`src/rtl/pc_pkg.sv`:
```
// Shared types and helpers for the fetch-stage program counter and its return-address stack.
package pc_pkg;

    typedef enum logic [2:0] {
        PC_INC,
        PC_HOLD,
        PC_BRANCH,
        PC_CALL,
        PC_RET
    } pc_sel_t;

    // Width needed to count 0..depth entries inclusive.
    function automatic int ras_count_w(input int depth);
        return $clog2(depth + 1);
    endfunction

endpackage

```
`src/rtl/pc_ras.sv`:
```
// Circular return-address stack: a full push overwrites the oldest entry, and an empty pop is a no-op.
module pc_ras
    import pc_pkg::*;
#(
    parameter int ADDR_W    = 10,
    parameter int RAS_DEPTH = 4
) (
    input  logic                                 clk,
    input  logic                                 reset,
    input  logic                                 push,
    input  logic                                 pop,
    input  logic [ADDR_W-1:0]                    push_data,
    output logic [ADDR_W-1:0]                    top,
    output logic [ras_count_w(RAS_DEPTH)-1:0]    count,
    output logic                                 overflow,
    output logic                                 underflow
);

    localparam int PW = $clog2(RAS_DEPTH);
    localparam int CW = ras_count_w(RAS_DEPTH);
    localparam logic [CW-1:0] DEPTH_C = CW'(RAS_DEPTH);

    logic [ADDR_W-1:0] mem [RAS_DEPTH];
    logic [PW-1:0]     wp;
    logic [PW-1:0]     wp_dec;
    logic              full;
    logic              empty;
    logic              do_push;
    logic              do_pop;

    assign full      = (count == DEPTH_C);
    assign empty     = (count == '0);
    assign wp_dec    = wp - PW'(1);
    assign top       = mem[wp_dec];
    assign overflow  = push && full;
    assign underflow = pop && empty;
    assign do_pop    = pop && !empty;
    assign do_push   = push && !pop;

    always_ff @(posedge clk or negedge reset) begin
        if (!reset) begin
            wp    <= '0;
            count <= '0;
        end else if (do_pop) begin
            wp    <= wp_dec;
            count <= count - CW'(1);
        end else if (do_push) begin
            // A push onto a full stack overwrites the oldest slot, so the count saturates.
            wp <= wp + PW'(1);
            if (!full) begin
                count <= count + CW'(1);
            end
        end
    end

    always_ff @(posedge clk) begin
        if (do_push) begin
            mem[wp] <= push_data;
        end
    end

endmodule

```
`src/rtl/pc_unit.sv`:
```
// Fetch-stage program counter: priority redirect decode, PC register, RAS and sticky stack-error flags.
module pc_unit
    import pc_pkg::*;
#(
    parameter int                ADDR_W    = 10,
    parameter logic [ADDR_W-1:0] RESET_VEC = '0,
    parameter int                RAS_DEPTH = 4
) (
    input  logic                              clk,
    input  logic                              reset,
    input  logic                              stall,
    input  logic                              branch,
    input  logic                              call,
    input  logic                              ret,
    input  logic [ADDR_W-1:0]                 target,
    input  logic                              clr_err,
    output logic [ADDR_W-1:0]                 instr_address,
    output logic [ras_count_w(RAS_DEPTH)-1:0] ras_count,
    output logic                              ras_empty,
    output logic                              ras_full,
    output logic                              err_overflow,
    output logic                              err_underflow
);

    localparam int CW = ras_count_w(RAS_DEPTH);
    localparam logic [CW-1:0] DEPTH_C = CW'(RAS_DEPTH);

    pc_sel_t           sel;
    logic [ADDR_W-1:0] pc_inc;
    logic [ADDR_W-1:0] pc_next;
    logic [ADDR_W-1:0] ras_top;
    logic              ras_push;
    logic              ras_pop;
    logic              set_ovf;
    logic              set_unf;

    always_comb begin
        sel = PC_INC;
        if (ret) begin
            sel = PC_RET;
        end else if (call) begin
            sel = PC_CALL;
        end else if (branch) begin
            sel = PC_BRANCH;
        end else if (stall) begin
            sel = PC_HOLD;
        end
    end

    assign pc_inc   = instr_address + ADDR_W'(1);
    assign ras_push = (sel == PC_CALL);
    assign ras_pop  = (sel == PC_RET);

    always_comb begin
        pc_next = pc_inc;
        case (sel)
            PC_INC:    pc_next = pc_inc;
            PC_HOLD:   pc_next = instr_address;
            PC_BRANCH: pc_next = target;
            PC_CALL:   pc_next = target;
            // An empty-stack return has nowhere to go, so the PC simply holds.
            PC_RET:    pc_next = ras_empty ? instr_address : ras_top;
            default:   pc_next = pc_inc;
        endcase
    end

    pc_ras #(
        .ADDR_W    (ADDR_W),
        .RAS_DEPTH (RAS_DEPTH)
    ) u_ras (
        .clk       (clk),
        .reset     (reset),
        .push      (ras_push),
        .pop       (ras_pop),
        .push_data (pc_inc),
        .top       (ras_top),
        .count     (ras_count),
        .overflow  (set_ovf),
        .underflow (set_unf)
    );

    assign ras_empty = (ras_count == '0);
    assign ras_full  = (ras_count == DEPTH_C);

    always_ff @(posedge clk or negedge reset) begin
        if (!reset) begin
            instr_address <= RESET_VEC;
        end else begin
            instr_address <= pc_next;
        end
    end

    // A new error in the same cycle as clr_err wins, so no event is lost.
    always_ff @(posedge clk or negedge reset) begin
        if (!reset) begin
            err_overflow  <= 1'b0;
            err_underflow <= 1'b0;
        end else begin
            if (set_ovf) begin
                err_overflow <= 1'b1;
            end else if (clr_err) begin
                err_overflow <= 1'b0;
            end
            if (set_unf) begin
                err_underflow <= 1'b1;
            end else if (clr_err) begin
                err_underflow <= 1'b0;
            end
        end
    end

endmodule

```
`config.mk`:
```
export PLATFORM = asap7
export DESIGN_NAME = pc_unit
export DESIGN_NICKNAME = d
export VERILOG_FILES = /design/src/rtl/pc_pkg.sv /design/src/rtl/pc_ras.sv /design/src/rtl/pc_unit.sv
export SDC_FILE = /design/constraint.sdc
export NUM_CORES = 1
export LEC_CHECK = 0
export ABC_AREA = 1
export BUFFER_PORTS_ARGS = -buffer_cell BUFx2_ASAP7_75t_R
export CAP_MARGIN = 5
export CORE_ASPECT_RATIO = 0.7
export CORE_MARGIN = 1
export CORE_UTILIZATION = 23
export CORNER = TC
export DETAILED_ROUTE_END_ITERATION = 8
export PLACE_DENSITY = 0.48
export SETUP_SLACK_MARGIN = 15.0
export SYNTH_ARGS = -nofsm -noshare
export SYNTH_HDL_FRONTEND = slang
export SYNTH_HIERARCHICAL = 1
export SYNTH_MINIMUM_KEEP_SIZE = 0
export SYNTH_SLANG_ARGS = --single-unit
```
`constraint.sdc`:
```
# times in ps, capacitances in fF
create_clock -name clk -period 270 [get_ports clk]
set_input_delay 54 -clock clk [delete_from_list [all_inputs] [get_ports clk]]
set_output_delay 54 -clock clk [all_outputs]
set_load 0.5 [all_outputs]
```
==> metrics.txt, run 1 <==
outcome=finished, final reports clean; initial DRC count=51; Leak Pwr=0.0419 uW; CP max stage cell=DFFASRHQNx1; DR vias/cell=6.04; Gate Count Post-Synth=376; CORE AREA=203 sq um; FILL cells=914; WP data arrival=297 ps; most used flip-flop cell after synthesis=DFFHQNx1; routed length per instance=1.87 um; fraction of layout cells with a size suffix above 1=0.325; Power Density=28600 mW/mm^2; height of the die=14.0 um; Non-Filler Instances=540; area occupied by multi-input gates=24.7 sq um; final setup fails=0; Synth area leader=DFFHQNx1; CP Max Fanout=18; number of H-tree levels=3; Total Wirelength=1010 um; Area contributors post-synth=DFFHQNx1, DFFASRHQNx1, NOR2x1; utilization after layout=0.276; Remaining Overflow, GRT=0; Final Cell Area=56.2 sq um; slew at the pin closest to its max-slew limit=96.6 ps; Hold Violations, Final=0; Root Buffer=BUFx4; Reg area=18.1 sq um; CP Capture Type=flop; largest net degree at the start of global routing=21; Die W=19.2 um; crit path cell chain=INVx4 > INVx2 > AND3x2 > BUFx3 > NAND2x1 > OAI21x1 > BUFx10 > AND2x4 > AOI21x1; Tcrit/Tclk final=0.943; Yosys warnings=33; first-pass GRT wire length=1590 um; clk slew on worst S/H paths=21 ps; VDD IR max=4940 uV; Synth async-reset ratio=0.298; vias post-DR=3263; Gate power share=0.512; Distinct cells, synth=34; Min-Delay Path Class=in2async; GRT Resource Usage Total=0.0480; Skew-Pair Late Insertion Delay=61 ps; clk_skew=4.10 ps; vias in the first global route=2926; CTS tree=built; CP required=313 ps; final RePlAce weighted congestion=0.538; Post-DRT Antenna Nets=0; Final TNS setup=0 ps; Placed Cells=511; sequential fraction of the synthesis area=0.382; Post-DP HPWL=743 um; most frequent cell after synthesis=INVx1; IO Port Bufs=33; row count=44; slew margin rel.=0.698; Worst setup SP type=flop; Sink Count=57; Seq pwr share=0.363; Buf+Inv Stages, Crit Path=4; DRC viols=0; synthesized area=47.4 sq um; fmax=3930 MHz; commonest cells in the netlist=INVx1, NOR2x1, DFFHQNx1; Max Root-Sink Buffers=2; delay-heaviest family, CP=flip-flops; Placed Area=52.6 sq um; Critical Path Max Stage Delay=73 ps; share of the synthesized area in the top cell type=0.246; flops & latches, synth=57; DR pass1 iterations=6; sw frac=0.371; Slew Limit Fails=0; layout net count=464; Switch Pwr=596 uW; die area=268 sq um; Clk network pwr share=0.124; Worst Setup Path Type=reg2reg; Syn Area/Cell=0.126 sq um; ANT cells=0; Int Power=1010 uW; Ports=34; Starting Density=0.233; number of max-cap violations=0; Num CTS Buffers=9; RSZ-0062 raised after global routing=yes; Final min period=255 ps; P&R area growth vs syn=18.6%
## metrics by stage
stage | worst slack, ps | total power (uW) | hold slack, ps
floorplan | 14.3 | 1220 | 32.8
global placement | 5.48 | 1360 | 65.8
detailed placement | 5.91 | 1360 | 65.8
CTS | 10.8 | 1600 | 0.144
global route | 5.16 | 1670 | 14.9
finish | 15.5 | 1600 | 16.5
## power by group through the flow
| stage | sequential (uW) | combinational, uW | clock [uW] |
|---|---|---|---|
| 4_1_cts | 582 | 817 | 203 |
| 6_report | 583 | 822 | 200 |
| 2_1_floorplan | 586 | 635 | 0 |
| 3_5_place_dp | 595 | 767 | 0 |
| 5_1_grt | 591 | 867 | 211 |
| 3_3_place_gp | 596 | 767 | 0 |
## placed cells by master, fill, tap and decap left out
cell / instances
AND2x2: 9
AND2x4: 5
AND3x1: 13
AND3x2: 1
AND3x4: 1
AO21x1: 25
AO21x2: 11
AO22x1: 18
AOI211x1: 1
AOI21x1: 15
AOI22x1: 2
BUFx10: 3
BUFx2: 36
BUFx3: 23
BUFx4: 9
BUFx4f: 1
BUFx6f: 5
DFFASRHQNx1: 17
DFFHQNx1: 40
INVx1: 56
INVx2: 5
INVx3: 3
INVx4: 1
NAND2x1: 22
NAND2x2: 4
NAND3x1: 4
NOR2x1: 52
NOR2x2: 9
OA21x2: 12
OAI21x1: 10
OR2x2: 3
OR3x1: 12
TIEHIx1: 17
XOR2x1: 1
XOR2x2: 6
## final cells by class
type	count	area share
Multi-Input combinational cell	236	0.440
Sequential cell	57	0.322
Timing Repair Buffer	62	0.0953
Inverter	64	0.0529
Tap cell	88	0.0457
Clock buffer	15	0.0296
Tie cell	17	0.0132
Clock inverter	1	0.00130
## final timing paths
path                                 start          endpoint  slack (ps)  depth (start not counted)
min                                  reset  instr_address[4]          16                          2
min in group clk                   clr_err      err_overflow          17                          3
max reg2reg                 u_ras/count[2]  instr_address[6]          15                          9
min reg2reg                u_ras/mem[0][7]   u_ras/mem[0][7]          66                          2
max in group asynchronous            reset       u_ras/wp[0]         224                          2
max                         u_ras/count[2]  instr_address[6]          15                          9
## registers in the layout (all words and copies together), names as in the netlist
name and flops:
err_overflow 1, u_ras/mem 40, u_ras/wp 2, err_underflow 1, instr_address 10, u_ras/count 3
## cells by family (layout without fill, tap and decap cells)
logic type,count (synthesis),in the layout,share of synthesized area
other,2,17,0.00185
buffers and inverters,81,142,0.104
flip-flops,57,57,0.382
XOR/XNOR,7,7,0.0240
AND/OR/NAND/NOR,135,135,0.271
AO/OA/AOI/OAI,94,94,0.217
## layer usage
| metal | routed length, um | part of all wire | global-route usage | vias up |
|---|---|---|---|---|
| M1 | - | - | - | 1317 |
| M2 | 514 | 0.51 | 0.127 | 1791 |
| M3 | 409 | 0.40 | 0.0775 | 133 |
| M4 | 70 | 0.069 | 0.0202 | 22 |
| M5 | 17 | 0.017 | 0.0111 | 0 |
| M6 | 0 | 0 | 0 | 0 |
| M7 | 0 | 0 | 0 | - |
## repair_timing
| item | 4_1_cts | 5_1_grt |
|---|---|---|
| hold buffers | 0 | 1 |
| gates resized for setup | 8 | 7 |
| pin swaps | 2 | 1 |
| hold endpoints to repair | 0 | 5 |
| setup buffers | 10 | 2 |
| setup endpoints to repair | 31 | 30 |
No activity file was read; power rests on OpenSTA's default activity.
==> run 2: changes to the inputs <==
- CTS_BUF_LIST: unset -> BUFx2_ASAP7_75t_R BUFx4_ASAP7_75t_R BUFx8_ASAP7_75t_R
==> run 2 against run 1 <==
Clock-buffer cell count down 2. Global-route usage unchanged. Routed wire length up 0.30%. Sequential share of layout area up 0.13 points. Clock power down 12%. Sequential power about the same. Hold slack about the same. Via count up 0.52%. Utilization down 0.11 points. Fmax down 0.17%. Critical path type unchanged. Largest power group unchanged.
==> metrics.txt, run 2 (synthesis results as in run 1) <==
FILL cells=915 (was 914); final setup fails=0 (unchanged); P&R area growth vs syn=18.1% (was 18.6%); first-pass GRT wire length=1590 um (about the same); Gate power share=0.520 (was 0.512); largest registers=u_ras/mem (40), instr_address (10), u_ras/count (3) (unchanged); slew at the pin closest to its max-slew limit=97.1 ps (was 96.6 ps); routed length per instance=1.88 um (was 1.87 um); outcome=finished, final reports clean (unchanged); initial DRC count=52 (was 51); layout net count=464 (unchanged); DRC viols=0 (unchanged); Die W=19.2 um (unchanged); Root Buffer=BUFx4 (unchanged); Seq pwr share=0.369 (was 0.363); Power Density=28300 mW/mm^2 (was 28600 mW/mm^2); Placed Area=52.6 sq um (unchanged); GRT Resource Usage Total=0.0480 (unchanged); Post-DP HPWL=743 um (unchanged); vias in the first global route=2924 (was 2926); fraction of layout cells with a size suffix above 1=0.325 (unchanged); reg-to-reg slack, setup=15 ps (about the same); Max Root-Sink Buffers=2 (unchanged); CP Capture Type=flop (unchanged); Tcrit/Tclk final=0.944 (was 0.943); row count=44 (unchanged); Skew-Pair Late Insertion Delay=61 ps (about the same); Leak Pwr=0.0415 uW (was 0.0419 uW); IO Port Bufs=33 (unchanged); WP data arrival=310 ps (was 297 ps); number of max-cap violations=0 (unchanged); Slew Limit Fails=0 (unchanged); commonest cells after routing, fill and taps aside=INVx1, NOR2x1, DFFHQNx1 (unchanged); Final Cell Area=55.9 sq um (was 56.2 sq um); Clk network pwr share=0.111 (was 0.124); VDD IR max=4270 uV (was 4940 uV); number of H-tree levels=3 (unchanged); grt peak-use layer=M2 (unchanged); fmax=3920 MHz (was 3930 MHz); slew margin rel.=0.696 (was 0.698); GR Util M2=0.127 (unchanged); height of the die=14.0 um (unchanged); vias post-DR=3280 (was 3263); max FFs per register=40 (unchanged); CORE AREA=203 sq um (unchanged); Remaining Overflow, GRT=0 (unchanged); Int Power=986 uW (was 1010 uW); Top reg by flops=u_ras/mem (unchanged); largest net degree at the start of global routing=21 (unchanged); Total Wirelength=1010 um (about the same); DR vias/cell=6.07 (was 6.04); clk_skew=4.09 ps (was 4.10 ps); sw frac=0.377 (was 0.371); commonest non-fill, non-tap cell in the layout=INVx1 (unchanged); Post-DRT Antenna Nets=0 (unchanged); Final TNS setup=0 ps (unchanged); RSZ-0062 raised after global routing=yes (unchanged); Final min period=255 ps (about the same); die area=268 sq um (unchanged); Num CTS Buffers=9 (unchanged); Min-Delay Path Class=in2async (unchanged); ANT cells=0 (unchanged); Pwr Total=1580 uW (was 1600 uW); M4 usage=0.0202 (unchanged); CP Max Fanout=11 (was 18); Hold Violations, Final=0 (unchanged); Worst Setup Path Type=reg2reg (unchanged); final RePlAce weighted congestion=0.538 (unchanged); Worst setup SP type=flop (unchanged); Sink Count=57 (unchanged); Ports=34 (unchanged); Starting Density=0.233 (unchanged); GR Layer Usage M3=0.0775 (unchanged); Switch Pwr=596 uW (about the same); DR pass1 iterations=3 (was 6); utilization after layout=0.275 (was 0.276); clk slew on worst S/H paths=21 ps (about the same); CP required=325 ps (was 313 ps); hold_ws=16.5 ps (about the same); CTS tree=built (unchanged)
## run 2: layer usage
layer,vias up,wire length (um)
M7,-,0
M6,0,0
M5,0,17
M4,22,67
M3,128,410
M2,1813,519
M1,1317,-
## run 2: timing repair
| action | in CTS | in global routing |
|---|---|---|
| hold buffers | 0 | 1 |
| pin swaps | 2 | 1 |
| resized for setup | 8 | 7 |
| setup buffers | 10 | 2 |
| setup endpoints to repair | 31 | 30 |
| endpoints found under the hold margin | 0 | 5 |
## run 2: through the flow
stage          cells  setup WS (ps)
6_report         540           15.0
5_1_grt          540           5.16
4_1_cts          537           10.8
3_5_place_dp     511           5.91
3_3_place_gp     511           5.48
2_1_floorplan    391           14.3
## run 2: final cells by class
cell class | count | area, sq um | area share
sequential | 57 | 18.1 | 0.324
multi-input combinational | 236 | 24.7 | 0.441
tie | 17 | 0.744 | 0.0133
inverter | 64 | 2.97 | 0.0532
tap | 88 | 2.57 | 0.0459
clock buffer | 13 | 1.31 | 0.0235
timing repair buffer | 62 | 5.35 | 0.0956
clock inverter | 3 | 0.190 | 0.00339
## run 2: final timing paths
| path | end | startpoint | depth (start not counted) |
|---|---|---|---|
| worst max-delay path | instr_address[2] | u_ras/wp[1] | 7 |
| worst min-delay path | instr_address[4] | reset | 2 |
| worst max register to register | instr_address[2] | u_ras/wp[1] | 7 |
| worst min register to register | u_ras/mem[0][7] | u_ras/mem[0][7] | 2 |
| max in group asynchronous | u_ras/wp[0] | reset | 2 |
| min in group clk | err_overflow | clr_err | 3 |
## run 2: power groups by stage
| stage | Clock, uW | Combinational (uW) | Sequential (uW) |
|---|---|---|---|
| 6_report | 176 | 822 | 583 |
| 3_5_place_dp | 0 | 767 | 595 |
| 4_1_cts | 179 | 817 | 582 |
| 5_1_grt | 187 | 867 | 592 |
| 3_3_place_gp | 0 | 767 | 596 |
| 2_1_floorplan | 0 | 635 | 586 |
## run 2: worst max-delay path, cell delays in order (launching register included)
cell and delay [ps]:
DFFASRHQNx1 82, INVx2 24, NOR2x2 26, AO22x1 34
OR3x1 27, AO22x1 29, AOI21x1 15, AOI21x1 11
==> run 3: changes to the inputs <==
- GPL_ROUTABILITY_DRIVEN: unset -> 0
- clock period: 270 -> 240 ps (I/O delays scaled with it)
==> run 3 against run 2 <==
The flow now finishes with violations (setup timing). Flip-flop and latch count is the same. Register-to-register slack lost 31 ps. Setup slack lost 31 ps. Die area is the same. Routed wire length grew 22%. Critical path depth shrank 3. Cell count grew 12%. Clock power grew 9%. Sequential share of layout area shrank 4.4 points. Total power grew 31%. Non-clock buffer count grew 58. Hold slack lost 9.7 ps.
==> metrics.txt, run 3 (synthesis results as in run 1) <==
outcome=complete, but fails checks (was finished, final reports clean); failing checks=setup timing; vias post-DR=3775 (was 3280); Root Buffer=BUFx4 (unchanged); Skew-Pair Late Insertion Delay=63 ps (was 61 ps); Die W=19.2 um (unchanged); Top reg by flops=u_ras/mem (unchanged); fmax=3910 MHz; utilization after layout=0.318 (was 0.275); CP max stage cell=DFFASRHQNx1 (unchanged); WP data arrival=208 ps (was 310 ps); DR pass1 iterations=3 (unchanged); Post-DP HPWL=762 um (was 743 um); DR WL M3=544 um (was 410 um); largest registers=u_ras/mem (40), instr_address (10), u_ras/count (3) (unchanged); initial DRC count=40 (was 52); Tcrit/Tclk final=1.06; Final Cell Area=64.7 sq um (was 55.9 sq um); IO Port Bufs=33 (unchanged); Max Root-Sink Buffers=2 (unchanged); final setup fails=34 (was 0); CP Capture Type=output port (was flop); Final min period=255 ps; DR vias/cell=6.26 (was 6.07); Hold Violations, Final=0 (unchanged); die area=268 sq um (unchanged); slew at the pin closest to its max-slew limit=93.1 ps (was 97.1 ps); CTS tree=built (unchanged); Sink Count=57 (unchanged); ANT cells=0 (unchanged); number of H-tree levels=3 (unchanged); slew margin rel.=0.709 (was 0.696); clk_skew=5.39 ps (was 4.09 ps); CORE AREA=203 sq um (unchanged); row count=44 (unchanged); Post-DRT Antenna Nets=0 (unchanged); Worst Setup Path Type=reg2out (was reg2reg); height of the die=14.0 um (unchanged); fraction of layout cells with a size suffix above 1=0.470 (was 0.325); Buf+Inv Stages, Crit Path=3 (was 1); commonest cells after routing, fill and taps aside=BUFx3, INVx1, NOR2x1 (was INVx1, NOR2x1, DFFHQNx1); number of max-cap violations=0 (unchanged); CP required=192 ps (was 325 ps); largest net degree at the start of global routing=18 (was 21); vias in the first global route=3344 (was 2924); first-pass GRT wire length=1830 um (was 1590 um); Starting Density=0.233 (unchanged); delay-heaviest family, CP=flip-flops (was compound AO/OA/AOI/OAI gates); P&R area growth vs syn=36.5% (was 18.1%); CP Max Fanout=2 (was 11); GRT Resource Usage Total=0.0564 (was 0.0480); Reg area=18.1 sq um (unchanged); VDD IR max=5670 uV (was 4270 uV); crit path cell chain=INVx4 > BUFx6f > AND3x1 > BUFx3 (was INVx2 > NOR2x2 > AO22x1 > OR3x1 > AO22x1 > AOI21x1 > AOI21x1); RSZ-0062 raised after global routing=yes (unchanged); Final TNS setup=-198 ps (was 0 ps); Worst setup SP type=flop (unchanged); Total Wirelength=1240 um (was 1010 um); max FFs per register=40 (unchanged); clk slew on worst S/H paths=24 ps (was 21 ps); Num CTS Buffers=9 (unchanged); Slew Limit Fails=0 (unchanged); Leak Pwr=0.0559 uW (was 0.0415 uW); DRT M2 WL=577 um (was 519 um); commonest non-fill, non-tap cell in the layout=BUFx3 (was INVx1); Remaining Overflow, GRT=0 (unchanged); Power Density=32100 mW/mm^2 (was 28300 mW/mm^2); FILL cells=967 (was 915); layout net count=527 (was 464); M4 wire len=99 um (was 67 um); Critical Path Max Stage Delay=75 ps (was 82 ps); DRC viols=0 (unchanged); Placed Area=55.4 sq um (was 52.6 sq um); Min-Delay Path Class=in2async (unchanged); Ports=34 (unchanged); routed length per instance=2.05 um (was 1.88 um); final worst slack=-15.5 ps (was 15.0 ps); area occupied by multi-input gates=26.7 sq um (was 24.7 sq um)
==> run 3: final timing paths <==
path                                 start               end  slack, ps  cells after the start
setup / recovery            u_ras/count[2]          ras_full        -15                      4
hold / removal                       reset  instr_address[3]          7                      2
setup reg to reg               u_ras/wp[1]  instr_address[0]        -15                      7
hold reg to reg            u_ras/mem[0][4]   u_ras/mem[0][4]         65                      2
max in group asynchronous            reset    u_ras/count[0]        203                      2
min in group clk                   clr_err     err_underflow         11                      3
==> run 3: timing repair <==
action | CTS | global route
pin swaps | 44 | 13
setup buffers | 29 | 14
hold buffers | 1 | 0
cloned | 8 | 3
resized for setup | 64 | 27
endpoints found under the setup margin | 63 | 67
endpoints found under the hold margin | 17 | 0
==> run 3: metal layers <==
metal / track usage / share of wire / up-vias
M7: 0 / 0 / -
M6: 0 / 0 / 0
M5: 0.0103 / 0.012 / 0
M4: 0.0212 / 0.080 / 21
M3: 0.0996 / 0.44 / 200
M2: 0.144 / 0.47 / 2103
M1: - / - / 1451
==> run 3: per-stage QoR <==
stage | total power (uW) | cells | worst slack, ps | hold slack, ps
3_5_place_dp | 1610 | 533 | -18.8 | 63.5
5_1_grt | 2150 | 603 | -22.3 | 5.94
3_3_place_gp | 1600 | 533 | -14.0 | 63.4
6_report | 2070 | 603 | -15.5 | 6.82
4_1_cts | 1990 | 587 | -17.3 | 7.47
2_1_floorplan | 1390 | 391 | -15.7 | 26.8
==> run 3: where the power goes <==
group | switching, uW | internal (uW) | leakage (uW) | total, uW
logic | 550 | 684 | 0.0422 | 1230
registers | 118 | 531 | 0.0121 | 649
clock network | 111 | 80.1 | 0.00158 | 191
total | 780 | 1290 | 0.0559 | 2070
==> run 3: layout make-up <==
type,instances,share of cell area
well taps,88,0.0397
repair buffers,120,0.185
clock inverters,6,0.00654
inverters,64,0.0491
flip-flops and latches,57,0.280
clock buffers,10,0.0153
tie cells,17,0.0115
multi-input cells,241,0.413
